### src/rtl/mem_access_ctrl.sv
// MAR/MDR memory-interface unit: holds address and data registers between the bus and RAM,
// and sequences read/write cycles in fixed-latency or ack-with-timeout mode.
module mem_access_ctrl #(
    parameter int DATA_WIDTH = 32,
    parameter int ADDR_WIDTH = 9,
    parameter int ACK_MODE   = 0,
    parameter int MEM_LAT    = 1,
    parameter int TIMEOUT    = 16
) (
    input  logic                  clock,
    input  logic                  clear,
    input  logic [DATA_WIDTH-1:0] bus_in,
    input  logic                  mar_in,
    input  logic                  mdr_in,
    input  logic                  rd_req,
    input  logic                  wr_req,
    output logic [DATA_WIDTH-1:0] mdr_q,
    output logic                  busy,
    output logic                  done,
    output logic                  err,
    output logic [ADDR_WIDTH-1:0] mem_addr,
    output logic [DATA_WIDTH-1:0] mem_wdata,
    input  logic [DATA_WIDTH-1:0] mem_rdata,
    output logic                  mem_cs,
    output logic                  mem_we,
    input  logic                  mem_ack
);

    typedef enum logic [1:0] {
        S_IDLE   = 2'd0,
        S_ACCESS = 2'd1,
        S_DONE   = 2'd2,
        S_ERR    = 2'd3
    } state_t;

    localparam logic [7:0] LAT_LAST = 8'(MEM_LAT - 1);
    localparam logic [7:0] TO_LAST  = 8'(TIMEOUT - 1);

    state_t                  state_r;
    state_t                  next_state_s;
    logic                    op_wr_r;
    logic                    op_next_s;
    logic [7:0]              cnt_r;
    logic [7:0]              cnt_next_s;
    logic [ADDR_WIDTH-1:0]   mar_r;
    logic [DATA_WIDTH-1:0]   mdr_r;
    logic                    complete_s;
    logic                    timeout_s;
    logic                    mem_cs_r;
    logic                    mem_we_r;
    logic                    busy_r;
    logic                    done_r;
    logic                    err_r;

    // Access termination: fixed count in latency mode, ack or timeout in ack mode.
    always_comb begin
        complete_s = 1'b0;
        timeout_s  = 1'b0;
        if (ACK_MODE == 32'sd0) begin
            complete_s = (cnt_r == LAT_LAST);
            timeout_s  = 1'b0;
        end else begin
            complete_s = mem_ack;
            timeout_s  = (cnt_r == TO_LAST) && !mem_ack;
        end
    end

    // Next-state, latched operation and access-cycle counter.
    always_comb begin
        next_state_s = state_r;
        op_next_s    = op_wr_r;
        cnt_next_s   = cnt_r;
        case (state_r)
            S_IDLE: begin
                if (rd_req ^ wr_req) begin
                    next_state_s = S_ACCESS;
                    op_next_s    = wr_req;
                    cnt_next_s   = 8'd0;
                end else if (rd_req & wr_req) begin
                    next_state_s = S_ERR;
                end else begin
                    next_state_s = S_IDLE;
                end
            end
            S_ACCESS: begin
                if (complete_s) begin
                    next_state_s = S_DONE;
                end else if (timeout_s) begin
                    next_state_s = S_ERR;
                end else begin
                    next_state_s = S_ACCESS;
                    cnt_next_s   = (cnt_r == 8'hFF) ? cnt_r : cnt_r + 8'd1;
                end
            end
            S_DONE:  next_state_s = S_IDLE;
            S_ERR:   next_state_s = S_IDLE;
            default: next_state_s = S_IDLE;
        endcase
    end

    // Sequencer state register.
    always_ff @(posedge clock or posedge clear) begin
        if (clear) begin
            state_r <= S_IDLE;
            op_wr_r <= 1'b0;
            cnt_r   <= 8'd0;
        end else begin
            state_r <= next_state_s;
            op_wr_r <= op_next_s;
            cnt_r   <= cnt_next_s;
        end
    end

    // Outputs are registered from the next state so they line up with the state they decode.
    always_ff @(posedge clock or posedge clear) begin
        if (clear) begin
            mem_cs_r <= 1'b0;
            mem_we_r <= 1'b0;
            busy_r   <= 1'b0;
            done_r   <= 1'b0;
            err_r    <= 1'b0;
        end else begin
            mem_cs_r <= (next_state_s == S_ACCESS);
            mem_we_r <= (next_state_s == S_ACCESS) && op_next_s;
            busy_r   <= (next_state_s == S_ACCESS) || (next_state_s == S_DONE);
            done_r   <= (next_state_s == S_DONE) || (next_state_s == S_ERR);
            err_r    <= (next_state_s == S_ERR);
        end
    end

    // MAR/MDR: bus loads only in IDLE; read data captured on the completing edge.
    always_ff @(posedge clock or posedge clear) begin
        if (clear) begin
            mar_r <= {ADDR_WIDTH{1'b0}};
            mdr_r <= {DATA_WIDTH{1'b0}};
        end else if (state_r == S_IDLE) begin
            if (mar_in) begin
                mar_r <= bus_in[ADDR_WIDTH-1:0];
            end
            if (mdr_in) begin
                mdr_r <= bus_in;
            end
        end else if ((state_r == S_ACCESS) && complete_s && !op_wr_r) begin
            mdr_r <= mem_rdata;
        end
    end

    assign mdr_q     = mdr_r;
    assign mem_wdata = mdr_r;
    assign mem_addr  = mar_r;
    assign mem_cs    = mem_cs_r;
    assign mem_we    = mem_we_r;
    assign busy      = busy_r;
    assign done      = done_r;
    assign err       = err_r;

endmodule
### config.mk
export PLATFORM = asap7
export DESIGN_NAME = mem_access_ctrl
export DESIGN_NICKNAME = d
export VERILOG_FILES = /design/src/rtl/mem_access_ctrl.sv
export SDC_FILE = /design/constraint.sdc
export NUM_CORES = 1
export LEC_CHECK = 0
export ABC_CLOCK_PERIOD_IN_PS = 570
export BUFFER_PORTS_ARGS = -buffer_cell BUFx2_ASAP7_75t_R
export CAP_MARGIN = 10
export CORE_AREA = 1 1 12.4 12.6
export CORNER = TC
export CTS_CLUSTER_DIAMETER = 40
export DETAILED_ROUTE_END_ITERATION = 8
export DIE_AREA = 0 0 13.4 13.6
export PLACE_DENSITY_LB_ADDON = 0.15
export REMOVE_ABC_BUFFERS = 1
export SYNTH_ARGS = -nofsm -noshare
export SYNTH_HDL_FRONTEND = slang
export SYNTH_SLANG_ARGS = --single-unit
### constraint.sdc
# times in ps, capacitances in fF
create_clock -name clock -period 570 [get_ports clock]
set_clock_uncertainty 5 [all_clocks]
set_input_delay 28.5 -clock clock [delete_from_list [all_inputs] [get_ports clock]]
set_output_delay 28.5 -clock clock [all_outputs]
set_load 0.5 [all_outputs]
Yosys cells after proc, flatten, opt, wreduce, memory -nomap -nowiden
Index checks and enable logic that the tools add are counted.
{ "word_totals": {"ff_bits": 57, "output_inout_bits": 78, "input_bits": 71, "word_cells": 51} }
{ "op_classes": {"n_eq_ne": 11, "add_sub_neg": 1, "n_reduce_logical": 14, "bitwise_logic": 2, "muxes": 13} }
{ "ops": {"columns": ["op", "n"], "rows": [
  ["32-bit two-way mux", 3],
  ["8-bit two-way mux", 3],
  ["8-bit case mux with 2 select lines", 1],
  ["8-bit by 1-bit adder with 8-bit output, second input constant", 1],
  ["2-bit == test, second input constant", 4],
  ["8-bit == test, second input constant", 1],
  ["8-bit zero test", 1],
  ["2-bit != test, second input constant", 4],
  ["2-bit two-way mux", 3],
  ["2-bit case mux with 3 select lines", 1],
  ["2-bit by 1-bit == test with 1-bit output, second input constant", 2],
  ["2-bit AND reduction", 2],
  ["4-bit AND reduction", 1],
  ["2-bit nonzero test", 2],
  ["1-bit logical AND", 3],
  ["2-bit zero test", 1],
  ["1-bit logical OR", 2],
  ["1-bit two-way mux", 2],
  ["2-bit OR reduction", 1],
  ["1-bit bitwise AND", 1],
  ["1-bit zero test", 1],
  ["1-bit bitwise XOR", 1]
]} }

Longest topological paths before layout
Gate-level depths: netlist (run 1).
{ "depth": {"word_depth": 6, "mapped_depth": 6, "depth_no_buf": 4} }

Worst setup path before layout (run 1)
Ideal clock, no wire load.
{ "synth_path": {"kind": "reg-to-reg", "start": "register cnt_r[3]", "end": "register mdr_r[0] (netlist: mdr_q[0])", "required_time_ps": 541.5, "period_less_slack_ps": 258.9, "path_stages_with_launch": 6, "arrival_ps": 230.3, "n_path_buf": 1, "path_slack_ps": 311.1, "setup_time_ps": 23.5, "path_cell_list": "DFFASRHQNx1 AND4x1 AND4x2 OAI21x1 BUFx6f AOI21x1"} }
{ "synth_between": {"elab_chain_cells": 5} }
{ "synth_lines": {"columns": ["item", "line", "text"], "rows": [
  ["start: declaration", "43", "logic [7:0] cnt_r;"],
  ["start signal: assignment", "110", "cnt_r <= cnt_next_s;"],
  ["8-bit zero test", "60", "complete_s = (cnt_r == LAT_LAST);"],
  ["1-bit logical AND (2 in series)", "143", "end else if ((state_r == S_ACCESS) && complete_s && !op_wr_r) begin"],
  ["2-bit nonzero test (no line)", null, null],
  ["2-bit AND reduction (no line)", null, null],
  ["end signal: assignment", "135", "mdr_r <= {DATA_WIDTH{1'b0}};"],
  ["end signal: assignment", "141", "mdr_r <= bus_in;"],
  ["end signal: assignment", "144", "mdr_r <= mem_rdata;"],
  ["end: declaration", "46", "logic [DATA_WIDTH-1:0] mdr_r;"]
]} }
No other way between the ends.
A chain may end at the register's enable or synchronous reset.

Final worst setup path (run 1)
{ "layout_path": {"start": "register cnt_r[1]", "end": "register mdr_r[28] (netlist: mdr_q[28])"} }
Same word-level chain as after synthesis.

==> results of run 1 <==
## per-layer routing
layer  share of wire  global-route usage  up-vias  wire length, µm
M1                 -                   -     1538                -
M2              0.39              0.1742     2194              463
M3              0.46              0.1569      241              542
M4             0.086             0.02659       88              102
M5             0.067             0.03801        0               80
M6                 0                   0        0                0
M7                 0                   0        -                0
## cell type report
cell class              count  share of cell area
flip-flops and latches     56              0.3254
clock inverters             2            0.002682
multi-input cells         204              0.3422
clock buffers               6             0.01051
tie cells                  56             0.03755
inverters                  55             0.03755
well taps                  84             0.03755
repair buffers            184              0.2065
## where the power goes
| group | switching [mW] | leakage, nW | total, mW | internal (mW) |
|---|---|---|---|---|
| Combinational | 0.191 | 34.8 | 0.374 | 0.182 |
| Sequential | 0.0432 | 10.2 | 0.231 | 0.188 |
| Clock | 0.0388 | 1.04 | 0.0626 | 0.0238 |
## per-stage QoR
step	area, µm²	total power, mW	util	std cells
floorplan	48.43	0.4774	-	371
global placement	61.97	0.6051	0.4819	606
finish	65.23	0.6673	0.5073	647
global route	65.23	0.6990	0.5073	647
CTS	65.09	0.6727	0.5061	645
detailed placement	61.97	0.6094	0.4819	606
## critical path: stages, from the launching register on
cell and delay, ps:
DFFASRHQNx1 90, AND4x1 43, AND4x2 83, OAI21x1 75, BUFx3 66, AOI21x1 21
## layout by cell type (no fill, tap or decap), types with 4 or more instances in the layout
| cell | count |
|---|---|
| OAI21x1 | 39 |
| OR3x1 | 4 |
| AND2x2 | 5 |
| OAI22x1 | 4 |
| OA211x2 | 32 |
| NAND2x1 | 5 |
| AO21x1 | 12 |
| NOR2x1 | 5 |
| AOI21x1 | 32 |
| BUFx4 | 5 |
| INVx1 | 53 |
| DFFASRHQNx1 | 56 |
| OR2x2 | 34 |
| OA21x2 | 10 |
| BUFx3 | 4 |
| BUFx2 | 180 |
| TIEHIx1 | 56 |
| AOI211x1 | 5 |
| OR4x1 | 4 |
## sequential cells by signal, indices dropped and copies added (netlist names)
signal / cells
op_wr_r: 1
mem_cs: 1
mem_addr: 9
state_r: 1
mdr_q: 32
cnt_r: 8
mem_we: 1
err: 1
busy: 1
done: 1
## cells by family after synthesis
family	after synthesis
flops	56
compound gates	138
other cells	1
xor+xnor	1
simple gates	65
buf+inv	112
## worst min path at each step
stage	slack (ps)	depth (start not counted)	start	endpoint
floorplan	31	1	wr_req	err
global placement	53	1	mdr_q[0]	mdr_q[0]
detailed placement	53	1	mdr_q[31]	mdr_q[31]
CTS	0.2	4	bus_in[10]	mdr_q[10]
global route	0.1	3	bus_in[0]	mem_addr[0]
finish	0.5	4	bus_in[22]	mdr_q[22]
==> results by group, run 1 <==
Status
  – Status: finished clean

Synthesis
  – Adder-cell share of the synthesized area: 0
  – Share of the yosys chip area belonging to registers: 0.4198
  – Largest area contributor in the netlist: DFFASRHQNx1
  – Synth area leaders: DFFASRHQNx1 42%, OAI21x1 9.0%, AOI21x1 7.4%, OA211x2 7.4%, BUFx2 6.8%
  – Synth Flop Type: DFFASRHQNx1
  – Simple-Gate Fraction of Synth Area: 0.1176
  – Yosys cell types: 29
  – XOR/XNOR share of the synthesized area: 0.003172
  – Post-Synthesis Cells: 373
  – Top cells by count, synth: 56 x DFFASRHQNx1, 54 x INVx1, 47 x BUFx2, 39 x OAI21x1, 34 x OR2x2
  – Synth Warn #: 1
  – Compound-Gate Fraction of Synth Area: 0.3206
  – Synth top area share: 0.4198
  – Synth Register Bits: 56
  – Mapped Area: between 50 and 60 µm²
  – Largest family of logic cells by synthesized area: compound AO/OA/AOI/OAI gates
  – Count leader, synth: DFFASRHQNx1
  – Syn avg cell area: ~0.14 µm²
  – FFs w/ async S/R, synth: 1.000

Critical path
  – R2r startpoint: cnt_r[1]
  – WS Path Type: register to register
  – Worst Setup EP: mdr_q[28]
  – R2R cell count: 5
  – CP Data Arrival Time: 450 ps
  – Worst R2R End: mdr_q[28]
  – R2r setup slk: 158 ps
  – Startpoint class of the critical path: register
  – Endpoint class of the critical path: register
  – Required time worst endpoint: 608 ps
  – Peak fanout along the critical path: 33
  – Crit path from: cnt_r[1]

Clock tree
  – CTS root buf: BUFx4
  – Worst-Skew Late Latency: approximately 60 ps
  – TritonCTS clock tree: built
  – Clk slew on worst S/H paths: 32 ps
  – Post-CTS setup buffers: 0
  – Hold Buf Count CTS: 31
  – # resized after CTS: 0
  – CTS Buffer Depth: 2
  – H-tree lvl count: 2
  – Clock sink count: 56
  – TritonCTS Buffers: 5

Route
  – Drt wl/cell: around 1.8 µm
  – Final ANT Viol Nets: 0
  – Final wirelength: between 1000 and 1500 µm
  – Initial drt markers: 67
  – Drt pass-1 iters: 2
  – Drt drc: 0
  – DR vias/cell: roughly 6.3
  – Via count: 4,061

STA
  – Slew Limit Fails: 0
  – Worst-Margin Slew: 254.1 ps
  – Final clock period utilization by the worst path: 0.7236
  – RSZ-0062 raised after global routing: false
  – Fin worst setup slack: ~160 ps
  – Peak Freq: 2.425 GHz
  – Sum Neg Setup Slack: 0 ps
  – Slew margin rel.: 0.2058
  – Final setup vio count: 0
  – Fin crit period: around 410 ps
  – Hold Fails Final Rpt: 0
  – Hold Slack: 0.4762 ps

Floorplanning
  – Initial Util: 0.3932
  – Cell row count: 42
  – Die ar.: 182.2 µm²
  – Die Span Y: 13.60 µm
  – Core Region: 128.6 µm²
  – Die Width: about 13 µm
  – Number of I/O pins: 149

Run
  – Max_cap viols: 0

Global route
  – Tot GR Track Use: 0.08044
  – Pin count of the biggest net entering global routing: 57
  – First-pass GRT wire length: 1889 µm
  – GRT overflow: 0
  – Vias in the first global route: 4,092

Placement
  – Number of port buffers: 147
  – Gpl congestion: 0.5450
  – Place WS: 156.6 ps
  – DP HPWL: 872.2 µm

Power and ir drop
  – Leakage: 46.04 nW
  – VDD IR max: approximately 0.0025 V
  – Power density cells: 10,230 mW/mm²

Hold path
  – Worst min-delay path class: primary input to register

Cells and area
  – Area of the multi-input gates: 22.32 µm²
  – Area delta synth->final: 29.01%
  – Fillers: 717
  – FF/Latch Area: 21.23 µm²
  – Fraction of layout cells with a size suffix above 1: 0.4938
  – Final-stage net count: 633
  – Ant diodes: 0
(Power assumes the default switching activity.)
==> run 2, diff against run 1 <==
Settings changed: ABC_CLOCK_PERIOD_IN_PS 570 to 415.
Clock period 570 ps to 415 ps, I/O delays scaled along.
==> run 2 against run 1 <==
Against the previous run: worst hold slack better by 2.2 ps; first-iteration DRC count up 31%; clock-buffer cell count shrank 1; sequential share of layout area fell by 0.46 points; via count grew 2.2%; sequential power rose by 35%; non-clock buffer count up 15; register-to-register slack got worse by 46 ps; core utilization is 0.73 points higher.
==> results by group, run 2 (synthesized netlist as in run 1, its figures left out) <==
Cells and area
  – Fraction of layout cells with a size suffix above 1: 0.5061 (was 0.4938)
  – Most frequent cells in the layout: 192 x BUFx2, 56 x DFFASRHQNx1, 56 x TIEHIx1 (was 180 x BUFx2, 56 x DFFASRHQNx1, 56 x TIEHIx1)
  – Finished Layout Cells: 661 (was 647)
  – Ant diodes: 0 (unchanged)
  – Fillers: 735 (was 717)
  – Fin util: 0.5145 (was 0.5073)
  – Final-stage net count: 648 (was 633)
  – Area delta synth->final: 30.85% (was 29.01%)
  – Most common cell after layout, fill and taps aside: BUFx2 (unchanged)
  – Max reg flops: 32 (unchanged)

STA
  – Final setup vio count: 0 (unchanged)
  – Slew Limit Fails: 0 (unchanged)
  – Hold Slack: 2.704 ps (was 0.4762 ps)
  – Final clock period utilization by the worst path: 0.7324 (was 0.7236)
  – Hold Fails Final Rpt: 0 (unchanged)
  – Worst-Margin Slew: 256.7 ps (was 254.1 ps)
  – Fin crit period: 303.9 ps (was 412.5 ps)
  – Peak Freq: 3.290 GHz (was 2.425 GHz)
  – RSZ-0062 raised after global routing: false (unchanged)
  – Slew margin rel.: 0.1977 (was 0.2058)

Power and ir drop
  – Combinational share of power: 0.575 (was 0.560)
  – Sw Ratio: 0.4103 (was 0.4096)
  – Leakage: 47.04 nW (was 46.04 nW)
  – Total power: 0.9096 mW (was 0.6673 mW)
  – Clock Power Share: 0.081 (was 0.094)
  – VDD IR max: 0.003337 V (was 0.002476 V)
  – Internal power: 0.5363 mW (was 0.3939 mW)
  – Power density cells: 13,750 mW/mm² (was 10,230 mW/mm²)
  – Switch Pwr: 0.3732 mW (was 0.2734 mW)
  – Reg power frac: 0.344 (was 0.346)

Route
  – Drt drc: 0 (unchanged)
  – M3 WL: 564 µm (was 542 µm)
  – M4 wire length: 120 µm (was 102 µm)
  – Final wirelength: 1203 µm (was 1189 µm)
  – Via count: 4,149 (was 4,061)
  – DR vias/cell: 6.277 (about the same)
  – Final ANT Viol Nets: 0 (unchanged)
  – Routed length on M2: 429 µm (was 463 µm)
  – Drt pass-1 iters: 4 (was 2)
  – Drt wl/cell: 1.820 µm (was 1.838 µm)
  – Initial drt markers: 88 (was 67)

Status
  – Status: finished clean (unchanged)

Hold path
  – Worst hold stages: 3 (was 4)
  – Worst min-delay path class: primary input to register (unchanged)

Floorplanning
  – Die Span Y: 13.60 µm (unchanged)
  – Core Region: 128.6 µm² (unchanged)
  – Number of I/O pins: 149 (unchanged)
  – Die Width: 13.40 µm (unchanged)
  – Die ar.: 182.2 µm² (unchanged)
  – Initial Util: 0.3932 (unchanged)
  – Cell row count: 42 (unchanged)

Clock tree
  – CTS Buffer Depth: 2 (unchanged)
  – Clk slew on worst S/H paths: 31 ps (was 32 ps)
  – Hold Buf Count CTS: 45 (was 31)
  – Worst-Skew Late Latency: 60 ps (was 61 ps)
  – CTS root buf: BUFx4 (unchanged)
  – # resized after CTS: 0 (unchanged)
  – H-tree lvl count: 2 (unchanged)
  – TritonCTS Buffers: 5 (unchanged)
  – Post-CTS setup buffers: 0 (unchanged)
  – TritonCTS clock tree: built (unchanged)
  – Clock sink count: 56 (unchanged)

Critical path
  – Required time worst endpoint: 450 ps (was 608 ps)
  – CP Data Arrival Time: 339 ps (was 450 ps)
  – Peak fanout along the critical path: 32 (was 33)
  – Endpoint class of the critical path: register (unchanged)
  – WS Path Type: register to register (unchanged)
  – Startpoint class of the critical path: register (unchanged)
  – R2R cell count: 5 (unchanged)
  – R2r setup slk: 111 ps (was 158 ps)

Placement
  – Gpl congestion: 0.5436 (was 0.5450)
  – Number of port buffers: 147 (unchanged)
  – Placed insts: 609 (was 606)
  – DP HPWL: 875 µm (was 872.2 µm)

Global route
  – Pin count of the biggest net entering global routing: 57 (unchanged)
  – Vias in the first global route: 4,041 (was 4,092)
  – GRT overflow: 0 (unchanged)
  – First-pass GRT wire length: 1895 µm (was 1889 µm)
  – Tot GR Track Use: 0.08104 (was 0.08044)

Run
  – Max_cap viols: 0 (unchanged)
run 2: layout make-up:
type	count	area (µm²)	area share
clock buffers	5	0.5103	0.007713
clock inverters	2	0.1458	0.002204
inverters	55	2.449	0.03702
multi-input cells	204	22.32	0.3374
flip-flops and latches	56	21.23	0.3208
well taps	84	2.449	0.03702
tie cells	56	2.449	0.03702
repair buffers	199	14.61	0.2208
run 2: final timing paths:
path,start,end
max in group asynchronous,clear,mdr_q[3]
min in group asynchronous,clear,cnt_r[1]
hold / removal,mar_in,mem_addr[4]
setup / recovery,cnt_r[0],mdr_q[3]
setup reg to reg,cnt_r[0],mdr_q[3]
hold reg to reg,mdr_q[30],mdr_q[30]
run 2: per-layer routing:
| metal | global-route usage | part of all wire |
|---|---|---|
| M2 | 0.1694 | 0.36 |
| M3 | 0.1589 | 0.47 |
| M4 | 0.02813 | 0.10 |
| M5 | 0.04268 | 0.073 |
| M6 | 0 | 0 |
| M7 | 0 | 0 |
run 2: power by group through the flow:
stage / Sequential, mW / Combinational [mW] / Clock (mW)
after floorplan: 0.326 / 0.330 / 0
after global placement: 0.317 / 0.517 / 0
after detailed placement: 0.319 / 0.522 / 0
after CTS: 0.313 / 0.530 / 0.0763
after global routing: 0.317 / 0.559 / 0.0803
final: 0.313 / 0.523 / 0.0738
run 2: critical path, cell delays in order (launching register included):
cell         delay [ps]
DFFASRHQNx1          90
AND4x1               45
AND4x2               41
OAI21x1              11
BUFx3                51
AOI21x1              25
run 2: stage by stage:
stage	setup TNS (ps)	setup WS, ps	cell area, µm²
detailed placement	0	113.2	62.23
floorplan	-2844	-88.89	48.43
global placement	0	115.1	62.23
finish	0	111.1	66.16
global route	0	99.52	66.16
CTS	0	112.5	66.16
==> run 3, diff against run 2 <==
Settings changed: ABC_CLOCK_PERIOD_IN_PS 415 to 300.
Clock period 415 ps to 300 ps, I/O delays scaled along.
==> run 3 against run 2 <==
Against the previous run: sequential share of layout area shrank 1.2 points; final cell count increased by 4.1%; register-to-register slack worse by 94 ps; critical path type unchanged.
==> results by group, run 3 (synthesized netlist as in run 1, its figures left out) <==
Route
  – M3 WL: 555 µm (was 564 µm)
  – Drt wl/cell: 1.725 µm (was 1.820 µm)
  – Final wirelength: 1187 µm (was 1203 µm)
  – Drt drc: 0 (unchanged)
  – Initial drt markers: 107 (was 88)
  – Routed length on M2: 436 µm (was 429 µm)
  – Via count: 4,232 (was 4,149)
  – M4 wire length: 124 µm (was 120 µm)
  – DR vias/cell: 6.151 (was 6.277)
  – Final ANT Viol Nets: 0 (unchanged)
  – Drt pass-1 iters: 2 (was 4)

Placement
  – DP HPWL: 898.2 µm (was 875 µm)
  – Gpl congestion: 0.5502 (was 0.5436)
  – Number of port buffers: 147 (unchanged)
  – Place WS: 13.32 ps (was 113.2 ps)

Critical path
  – CP Data Arrival Time: 320 ps (was 339 ps)
  – Peak fanout along the critical path: 12 (was 32)
  – Endpoint class of the critical path: register (unchanged)
  – Required time worst endpoint: 336 ps (was 450 ps)
  – WS Path Type: register to register (unchanged)
  – Startpoint class of the critical path: register (unchanged)

STA
  – Sum Neg Setup Slack: 0 ps (unchanged)
  – Final setup vio count: 0 (unchanged)
  – Slew margin rel.: 0.5849 (was 0.1977)
  – RSZ-0062 raised after global routing: false (unchanged)
  – Slew Limit Fails: 0 (unchanged)
  – Peak Freq: 3.530 GHz (was 3.290 GHz)
  – Fin worst setup slack: 16.72 ps (was 111.1 ps)
  – Final clock period utilization by the worst path: 0.9443 (was 0.7324)
  – Worst-Margin Slew: 132.8 ps (was 256.7 ps)
  – Fin crit period: 283.3 ps (was 303.9 ps)
  – Hold Fails Final Rpt: 0 (unchanged)

Clock tree
  – CTS Buffer Depth: 2 (unchanged)
  – Worst-Skew Late Latency: 60 ps (about the same)
  – Post-CTS setup buffers: 0 (unchanged)
  – TritonCTS Buffers: 5 (unchanged)
  – Clk slew on worst S/H paths: 31 ps (about the same)
  – Clock sink count: 56 (unchanged)
  – TritonCTS clock tree: built (unchanged)
  – H-tree lvl count: 2 (unchanged)
  – CTS root buf: BUFx4 (unchanged)
  – # resized after CTS: 0 (unchanged)

Global route
  – Pin count of the biggest net entering global routing: 39 (was 57)
  – GRT overflow: 0 (unchanged)
  – Tot GR Track Use: 0.08071 (was 0.08104)
  – First-pass GRT wire length: 1896 µm (was 1895 µm)
  – Vias in the first global route: 4,113 (was 4,041)

Cells and area
  – Ant diodes: 0 (unchanged)
  – Area delta synth->final: 35.84% (was 30.85%)
  – Fraction of layout cells with a size suffix above 1: 0.5281 (was 0.5061)
  – Most frequent cells in the layout: 205 x BUFx2, 56 x DFFASRHQNx1, 56 x TIEHIx1 (was 192 x BUFx2, 56 x DFFASRHQNx1, 56 x TIEHIx1)
  – Max reg flops: 32 (unchanged)
  – Final-stage net count: 674 (was 648)
  – Most common cell after layout, fill and taps aside: BUFx2 (unchanged)

Hold path
  – Worst min-delay path class: primary input to register (unchanged)

Floorplanning
  – Core Region: 128.6 µm² (unchanged)
  – Die Width: 13.40 µm (unchanged)
  – Number of I/O pins: 149 (unchanged)
  – Die Span Y: 13.60 µm (unchanged)
  – Cell row count: 42 (unchanged)
  – Die ar.: 182.2 µm² (unchanged)
  – Initial Util: 0.3932 (unchanged)

Run
  – Max_cap viols: 0 (unchanged)

Power and ir drop
  – Power density cells: 19,200 mW/mm² (was 13,750 mW/mm²)
  – VDD IR max: 0.004402 V (was 0.003337 V)
  – Leakage: 50.80 nW (was 47.04 nW)

Status
  – Status: finished clean (unchanged)
-- run 3: critical path: stages, from the launching register on --
cell         delay (ps)
DFFASRHQNx1          84
INVx3                16
BUFx3                34
OAI21x1              53
NOR2x1               46
AOI22x1              24
-- run 3: area by class of cell --
cell class,count,area [µm²]
Multi-Input combinational cell,204,22.32
Sequential cell,56,21.23
Fill cell,689,59.91
Clock buffer,6,0.6853
Timing Repair Buffer,225,16.93
Tap cell,84,2.449
Clock inverter,2,0.1750
Tie cell,56,2.449
Inverter,55,2.449
-- run 3: routing by layer --
| layer | vias up | global-route usage | part of all wire |
|---|---|---|---|
| M5 | 0 | 0.03382 | 0.060 |
| M2 | 2262 | 0.1752 | 0.37 |
| M1 | 1620 | - | - |
| M6 | 0 | 0 | 0 |
| M7 | - | 0 | 0 |
| M4 | 87 | 0.02615 | 0.10 |
| M3 | 263 | 0.1605 | 0.47 |
-- run 3: final timing paths --
check | cells past startpoint | endpoint | slack (ps) | from
worst min-delay path | 5 | mdr_q[18] | 2 | bus_in[18]
worst max register to register | 5 | cnt_r[5] | 17 | state_r[0]
min in group asynchronous | 4 | mdr_q[16] | 4 | clear
worst min register to register | 1 | mdr_q[17] | 51 | mdr_q[17]
max in group asynchronous | 5 | mdr_q[25] | 190 | clear
worst max-delay path | 5 | cnt_r[5] | 17 | state_r[0]
-- run 3: through the flow --
stage / cell area (µm²) / cells / hold slack [ps] / power (mW) / util
after floorplan: 48.43 / 371 / 17.54 / 0.9071 / -
after global placement: 63.60 / 622 / 40.44 / 1.181 / 0.4946
after detailed placement: 63.60 / 622 / 40.20 / 1.186 / 0.4946
after CTS: 68.61 / 687 / 1.108 / 1.332 / 0.5336
after global routing: 68.69 / 688 / 0.1263 / 1.382 / 0.5341
final: 68.69 / 688 / 1.886 / 1.319 / 0.5341
-- run 3: power breakdown --
group          total [mW]  switching, mW  internal (mW)
clock               0.118         0.0727         0.0452
combinational       0.782          0.392          0.389
sequential          0.419         0.0630          0.356
-- run 3: repair_timing --
| item | in CTS | in global routing |
|---|---|---|
| hold buffers | 57 | 1 |
| endpoints found under the setup margin | 0 | 1 |
| endpoints found under the hold margin | 74 | 1 |
